## config.mk

```make
export PLATFORM = asap7
export DESIGN_NAME = axis_split_2x32
export DESIGN_NICKNAME = d
export VERILOG_FILES = /design/src/rtl/axis_split_pkg.sv /design/src/rtl/axis_lane_fifo.sv /design/src/rtl/axis_split_2x32.sv
export SDC_FILE = /design/constraint.sdc
export NUM_CORES = 1
export LEC_CHECK = 0
export BUFFER_PORTS_ARGS = -buffer_cell BUFx2_ASAP7_75t_R
export CAP_MARGIN = 20
export CORE_MARGIN = 1
export CORE_UTILIZATION = 40
export CORNER = WC
export CTS_BUF_LIST = BUFx4_ASAP7_75t_R
export DETAILED_ROUTE_END_ITERATION = 10
export PLACE_DENSITY_LB_ADDON = 0.25
export SLEW_MARGIN = 30
export SYNTH_ARGS = -nofsm -noshare
export SYNTH_HDL_FRONTEND = slang
export SYNTH_SLANG_ARGS = --single-unit
```

## constraint.sdc

```tcl
# times in ps, capacitances in fF
create_clock -name aclk -period 1180 [get_ports aclk]
set_clock_uncertainty 5 [all_clocks]
set_input_delay 0 -clock aclk [delete_from_list [all_inputs] [get_ports aclk]]
set_output_delay 0 -clock aclk [all_outputs]
set_load 10 [all_outputs]
```

## src/rtl/axis_split_pkg.sv

```systemverilog
// Shared types for the 64->2x32 AXI-Stream splitter: lane geometry and the
// per-lane FIFO entry layout.
package axis_split_pkg;
  localparam int LANE_W    = 32;
  localparam int NUM_LANES = 2;
  localparam int BEAT_W    = NUM_LANES * LANE_W;

  typedef struct packed {
    logic              last;
    logic [LANE_W-1:0] data;
  } lane_ent_t;
endpackage

```

## src/rtl/axis_lane_fifo.sv

```systemverilog
// First-word-fall-through FIFO for one output lane. The head entry is always
// presented on rdata_o; it is stale (don't-care) while empty.
module axis_lane_fifo #(
  parameter int DEPTH = 2,
  parameter int W     = 33
) (
  input  logic         gclk_i,
  input  logic         grst_ni,
  input  logic         push_i,
  input  logic [W-1:0] wdata_i,
  input  logic         pop_i,
  output logic [W-1:0] rdata_o,
  output logic         full_o,
  output logic         empty_o
);
  localparam int AW = $clog2(DEPTH);

  logic [DEPTH-1:0][W-1:0] mem_q;
  logic [AW-1:0]           wr_q, rd_q;
  logic [AW:0]             occ_q, occ_d;

  always_comb begin
    occ_d = occ_q;
    case ({push_i, pop_i})
      2'b10:   occ_d = occ_q + (AW+1)'(1);
      2'b01:   occ_d = occ_q - (AW+1)'(1);
      default: occ_d = occ_q;
    endcase
  end

  always_ff @(posedge gclk_i or negedge grst_ni) begin
    if (!grst_ni) begin
      mem_q <= '0;
      wr_q  <= '0;
      rd_q  <= '0;
      occ_q <= '0;
    end else begin
      if (push_i) begin
        mem_q[wr_q] <= wdata_i;
        wr_q        <= wr_q + AW'(1);
      end
      if (pop_i) rd_q <= rd_q + AW'(1);
      occ_q <= occ_d;
    end
  end

  assign rdata_o = mem_q[rd_q];
  assign full_o  = (occ_q == (AW+1)'(DEPTH));
  assign empty_o = (occ_q == '0);
endmodule

```

## src/rtl/axis_split_2x32.sv

```systemverilog
// Splits a 64-bit AXI-Stream into two independently drained 32-bit lanes and
// flags frames whose tlast does not land on beat FRAME_LEN-1.
module axis_split_2x32
  import axis_split_pkg::*;
#(
  parameter int DEPTH     = 2,
  parameter int FRAME_LEN = 1024,
  parameter int CNT_W     = 10
) (
  input  logic              aclk,
  input  logic              aresetn,
  input  logic [BEAT_W-1:0] s_axis_tdata,
  input  logic              s_axis_tvalid,
  input  logic              s_axis_tlast,
  output logic              s_axis_tready,
  output logic [LANE_W-1:0] m0_axis_tdata,
  output logic              m0_axis_tvalid,
  output logic              m0_axis_tlast,
  input  logic              m0_axis_tready,
  output logic [LANE_W-1:0] m1_axis_tdata,
  output logic              m1_axis_tvalid,
  output logic              m1_axis_tlast,
  input  logic              m1_axis_tready,
  output logic              frame_err,
  output logic              frame_err_sticky
);
  lane_ent_t [NUM_LANES-1:0] wr_ent, rd_ent;
  logic [NUM_LANES-1:0]      full, empty, pop, m_ready;
  logic                      accept, rdy_en_q;
  logic [CNT_W-1:0]          cnt_q, cnt_d;
  logic                      err_q, err_d, sticky_q, exp_last;

  // Ready depends only on registered occupancy, never on downstream tready.
  assign s_axis_tready = rdy_en_q & ~(|full);
  assign accept        = s_axis_tvalid & s_axis_tready;
  assign m_ready       = {m1_axis_tready, m0_axis_tready};

  for (genvar l = 0; l < NUM_LANES; l++) begin : g_lane
    assign wr_ent[l] = {s_axis_tlast, s_axis_tdata[l*LANE_W +: LANE_W]};
    assign pop[l]    = ~empty[l] & m_ready[l];

    axis_lane_fifo #(
      .DEPTH (DEPTH),
      .W     ($bits(lane_ent_t))
    ) u_fifo (
      .gclk_i  (aclk),
      .grst_ni (aresetn),
      .push_i  (accept),
      .wdata_i (wr_ent[l]),
      .pop_i   (pop[l]),
      .rdata_o (rd_ent[l]),
      .full_o  (full[l]),
      .empty_o (empty[l])
    );
  end

  assign m0_axis_tdata  = rd_ent[0].data;
  assign m0_axis_tvalid = ~empty[0];
  assign m0_axis_tlast  = rd_ent[0].last & ~empty[0];
  assign m1_axis_tdata  = rd_ent[1].data;
  assign m1_axis_tvalid = ~empty[1];
  assign m1_axis_tlast  = rd_ent[1].last & ~empty[1];

  // An early tlast restarts the count so the next frame is judged on its own.
  assign exp_last = (cnt_q == CNT_W'(FRAME_LEN - 1));

  always_comb begin
    cnt_d = cnt_q;
    err_d = 1'b0;
    if (accept) begin
      err_d = (s_axis_tlast != exp_last);
      cnt_d = (s_axis_tlast || exp_last) ? '0 : cnt_q + CNT_W'(1);
    end
  end

  always_ff @(posedge aclk or negedge aresetn) begin
    if (!aresetn) begin
      rdy_en_q <= 1'b0;
      cnt_q    <= '0;
      err_q    <= 1'b0;
      sticky_q <= 1'b0;
    end else begin
      rdy_en_q <= 1'b1;
      cnt_q    <= cnt_d;
      err_q    <= err_d;
      sticky_q <= sticky_q | err_d;
    end
  end

  assign frame_err        = err_q;
  assign frame_err_sticky = sticky_q;
endmodule
```

Word-level counts from Yosys, hierarchy flattened:

Cells that the tools add are included.

* $add $sub $neg: 9
* bitwise gates (word level): 10
* multiplexer cells: 14
* reduce and logical (&&, ||, !) cells: 8
* magnitude comparators: 6
* equality and inequality tests: 8

Operators by type and width (number)
* two-way mux 33 bit: 6
* bitwise mux 66 bit: 2
* demux 33 bit (select 1 bit): 2
* adder 10 x 1 -> 10 bit (second input constant): 1
* equality test 10 bit (second input constant): 1
* two-way mux 10 bit: 1
* equality test 2 bit (second input constant): 4
* < comparator 1 x 2 -> 1 bit (second input constant): 4
* one-hot mux 2 bit (2 select lines): 2
* AND 1 bit: 6
* adder 1 bit (second input constant): 4
* adder 2 x 1 -> 2 bit (second input constant): 2
* equality test 2 x 1 -> 1 bit (second input constant): 2
* logical NOT 2 bit: 2
* nonzero test 2 bit: 2
* subtractor 2 x 1 -> 2 bit (second input constant): 2
* NOT 1 bit: 3
* greater-or-equal comparator 1 bit (second input constant): 2
* logical AND 1 bit: 2
* OR reduction 2 bit: 1
* logical OR 1 bit: 1
* two-way mux 1 bit: 1
* inequality test 1 bit: 1
* OR 1 bit: 1

* word-level logic and storage cells: 69
* output and inout port bits: 71
* register bits after elaboration: 153
* bits of input ports: 70

Logic depth before layout (Yosys ltp):

* word-level depth: 7
* depth in mapped cells: 8
* depth with buffers taken out: 5

Modules after synthesis:

A second synthesis with hierarchy kept.

* cells, all modules: 761
* area total of the unflattened synthesis: 111.799 um^2

Modules (own cells, without submodules)
* axis_lane_fifo: times used 2, area an instance 50.476 um^2, cells each 345, sequential area each 26.536 um^2
* axis_split_2x32: times used 1, area an instance 10.848 um^2, cells each 71, sequential area each 4.928 um^2

Worst setup path before layout:

OpenSTA, ideal clock, no wires.

* path kind: register to register
* from: reg g_lane[0].u_fifo.occ_q[1]
* to: reg cnt_q[5]
* buffers on the path: 3
* library setup time: 35.2 ps
* period minus slack after synthesis: 395.4 ps
* path slack: 784.6 ps
* data arrival time: 355.2 ps
* required time: 1139.8 ps
* stages on the path, launching flop included: 9
* path through: DFFASRHQNx1 > INVx1 > AO221x1 > BUFx6f > INVx4 > BUFx12f > BUFx12f > AO31x2 > AND3x2

* cells in the longest elaborated chain, start to end: 5

RTL lines
* start, declared: line axis_lane_fifo.sv:20 `logic [AW:0] occ_q, occ_d;`
* start signal, assigned: line axis_lane_fifo.sv:36 `occ_q <= '0;`
* start signal, assigned: line axis_lane_fifo.sv:43 `occ_q <= occ_d;`
* equality test 2 bit: line axis_lane_fifo.sv:48 `assign full_o = (occ_q == (AW+1)'(DEPTH));`
* OR reduction 2 bit: line axis_split_2x32.sv:34 `assign s_axis_tready = rdy_en_q & ~(|full);`
* NOT 1 bit: line axis_split_2x32.sv:34
* AND 1 bit: line axis_split_2x32.sv:34
* via s_axis_tready: line axis_split_2x32.sv:15 `output logic s_axis_tready,`
* AND 1 bit: line axis_split_2x32.sv:35 `assign accept = s_axis_tvalid & s_axis_tready;`
* end signal, assigned: line axis_split_2x32.sv:84 `cnt_q <= cnt_d;`
* end, declared: line axis_split_2x32.sv:30 `logic [CNT_W-1:0] cnt_q, cnt_d;`

The timed path passes the listed nets, and every way through them passes these cells.
A chain may end at the register's enable or synchronous reset.

Final worst setup path:

* from: reg g_lane[0].u_fifo.occ_q[1]
* to: reg g_lane[0].u_fifo.mem_q[31] in the netlist's numbering

* cells in the longest elaborated chain, start to end: 5

RTL lines
* equality test 2 bit: line axis_lane_fifo.sv:48
* OR reduction 2 bit: line axis_split_2x32.sv:34
* NOT 1 bit: line axis_split_2x32.sv:34
* AND 1 bit: line axis_split_2x32.sv:34
* AND 1 bit: line axis_split_2x32.sv:35
* end signal, assigned by index: line axis_lane_fifo.sv:39 `mem_q[wr_q] <= wdata_i;`
* end, declared: line axis_lane_fifo.sv:18 `logic [DEPTH-1:0][W-1:0] mem_q;`

No other way between the ends.

==> flow_summary.json <==
{
  "reg2reg_depth": 7,
  "cts_buffers": 17,
  "m4_wirelength_microns": 236,
  "syn2layout_area_growth_pct": 35.37,
  "synth_area_leaders": "DFFASRHQNx1 (49%), AND4x1 (11%), AO21x2 (6.0%), OA21x2 (5.7%), INVx1 (5.5%)",
  "rsz0062_at_grt": "no",
  "fp-row-count": 63,
  "yosysMostFrequentCell": "DFFASRHQNx1",
  "finalWirelength_microns": 2768,
  "grt_pass1_vias": 9047,
  "antenna_cells": 0,
  "tightestPinTransition_ps": 211.8,
  "synth_commonest_cells": "DFFASRHQNx1 (153), INVx1 (149), AND4x1 (132)",
  "worst-path-max-fanout": 22,
  "synth_top_area_share": 0.4904,
  "filler_cell_count": 1596,
  "synth_warnings": 1,
  "syn_area_sq_um": 118.3,
  "setup_violations": 0,
  "synth.distinct_cells": 34,
  "cp-end-kind": "flip-flop",
  "routedLengthm2_microns": 1039,
  "wl_per_cell_microns": 1.817,
  "clockBufferDepth": 2,
  "drtIter0Drc": 241,
  "viasPerCell": 6.399,
  "p_total_uw": 755.4,
  "drv_slew": 0,
  "p_leak_nw": 1564,
  "die_y_microns": 19.19,
  "crit_arrival_ps": 671,
  "die_w_microns": 19.19,
  "via_count": 9745,
  "hold_class": "in2reg",
  "yosysSeqAreaShare": 0.4904,
  "clock.fmax_mhz": 1688,
  "yosys_most_used_dff": "DFFASRHQNx1",
  "numClockSinks": 153,
  "insertion_delay_ps": 112,
  "ios": 141,
  "die-area_sq_um": 368.4,
  "ir_drop_v": 0.002389,
  "wl_m3_microns": 1390,
  "period_minus_slack_ps": 592.3,
  "report.final.hold_viol_count": 0,
  "whs_path_depth": 6,
  "cp.required_ps": 1259,
  "async_flop_share": 1.000,
  "seqCellArea_sq_um": 58.00,
  "period_share": 0.5020,
  "htree_levels": 4,
  "place_congestion": 0.5350,
  "start_kind": "flip-flop",
  "grt_max_degree": 109,
  "dpl.hpwl_microns": 1640,
  "drcViolationCount": 0,
  "maxSlewHeadroom": 0.3382,
  "grt_pass1_wl_microns": 4359,
  "avgSynthCellArea_sq_um": 0.1396,
  "cts_tree": "done",
  "first_pass_iters": 4,
  "fin_nets": 1456,
  "yosysTopAreaCell": "DFFASRHQNx1",
  "p_per_area_nw_per_um2": 4719,
  "portBuffers": 140,
  "status": "complete, no violations",
  "core_sq_um": 291.2,
  "max_cap_viol_count": 0,
  "start_util": 0.4061,
  "crit_type": "reg2reg",
  "grt_usage": 0.09102,
  "syn_inst": 847,
  "multi_input_area_sq_um": 46.86,
  "grt-ovfl-total": 0,
  "clk_pin_slew_ps": 39,
  "layout-drive-gt1-share": 0.4581,
  "fin_tns_setup_ps": 0,
  "cts_root_buffer": "BUFx4",
  "ys_ff_latch": 153,
  "ant_nets": 0
}
## state kept, by name, indices dropped and copies added (netlist names)
name                 cells
cnt_q                   10
frame_err                1
frame_err_sticky         1
g_lane.u_fifo.mem_q    132
g_lane.u_fifo.occ_q      4
g_lane.u_fifo.rd_q       2
g_lane.u_fifo.wr_q       2
rdy_en_q                 1
## layer usage
metal	GRT usage	up-vias	share of wire
M1	-	3786	-
M2	0.2085	5311	0.38
M3	0.1874	552	0.50
M4	0.02296	96	0.085
M5	0.02657	0	0.036
M6	0	0	0
M7	0	-	0
## per-stage QoR
stage	hold WS (ps)	utilization	setup slack, ps	cell area, sq um	instances
CTS	-49.86	0.5351	577.4	155.8	1485
floorplan	-33.25	-	784.6	125.0	1000
global placement	31.98	0.4575	501.5	133.2	1199
global route	1.031	0.5498	563.7	160.1	1523
finish	10.66	0.5498	587.7	160.1	1523
detailed placement	31.33	0.4632	589.8	134.9	1207
## final cells by class
cell class,count,share of cell area
Tie cell,154,0.04208
Tap cell,126,0.02295
Timing Repair Buffer,445,0.2208
Clock inverter,10,0.004463
Multi-Input combinational cell,464,0.2927
Clock buffer,20,0.01275
Sequential cell,153,0.3623
Inverter,151,0.04199
## cells by family after synthesis
logic type	synth area share
other	0.0003699
AND/OR/NAND/NOR	0.1966
buffers and inverters	0.1129
AO/OA/AOI/OAI	0.1915
XOR/XNOR	0.008137
flip-flops	0.4904
## worst max-delay path: stages (launching register included)
cell and delay, ps:
DFFASRHQNx1 113, INVx1 33, AO221x1 77, BUFx3 53, BUFx6f 34, OR3x1 84, BUFx2 111, AO21x1 50
## power by group
| part | switching (mW) | internal [mW] | leakage, nW |
|---|---|---|---|
| Sequential | 0.0293 | 0.191 | 351 |
| Clock | 0.0422 | 0.0262 | 43.3 |
| Combinational | 0.292 | 0.173 | 1170 |
| Total | 0.364 | 0.390 | 1560 |
## what timing repair did
item	in CTS	in global routing
hold buffers	248	26
hold endpoints to repair	220	43
setup buffers	0	0
## worst paths after layout
kind	start	to	slack [ps]
worst max-delay path	g_lane[0].u_fifo.occ_q[1]	g_lane[0].u_fifo.mem_q[31]	588
worst min-delay path	s_axis_tdata[43]	g_lane[1].u_fifo.mem_q[11]	11
worst max register to register	g_lane[0].u_fifo.occ_q[1]	g_lane[0].u_fifo.mem_q[31]	588
worst min register to register	cnt_q[9]	cnt_q[9]	78
max in group asynchronous	aresetn	cnt_q[7]	1005
min in group asynchronous	aresetn	g_lane[1].u_fifo.mem_q[24]	25
## placed cells by master, fill, tap and decap left out, types with 2 or more instances in the layout
cell and instances:
AND3x1 5, INVx4 2, BUFx4 22, NOR3x1 2
AND3x2 3, AND4x1 132, OA211x2 4, OR2x2 2
INVx1 147, TIEHIx1 154, DFFASRHQNx1 153, BUFx6f 7
OR3x1 12, XNOR2x2 6, AND2x2 3, BUFx16f 6
BUFx2 418, AO21x1 62, OR5x1 3, AO21x2 70
NAND2x1 68, INVx2 6, BUFx10 2, AO31x2 5
AOI21x1 7, BUFx3 6, INVx3 5, NOR2x1 2
OA21x2 66, OR4x1 6
Power figures use the tool's default switching activity.
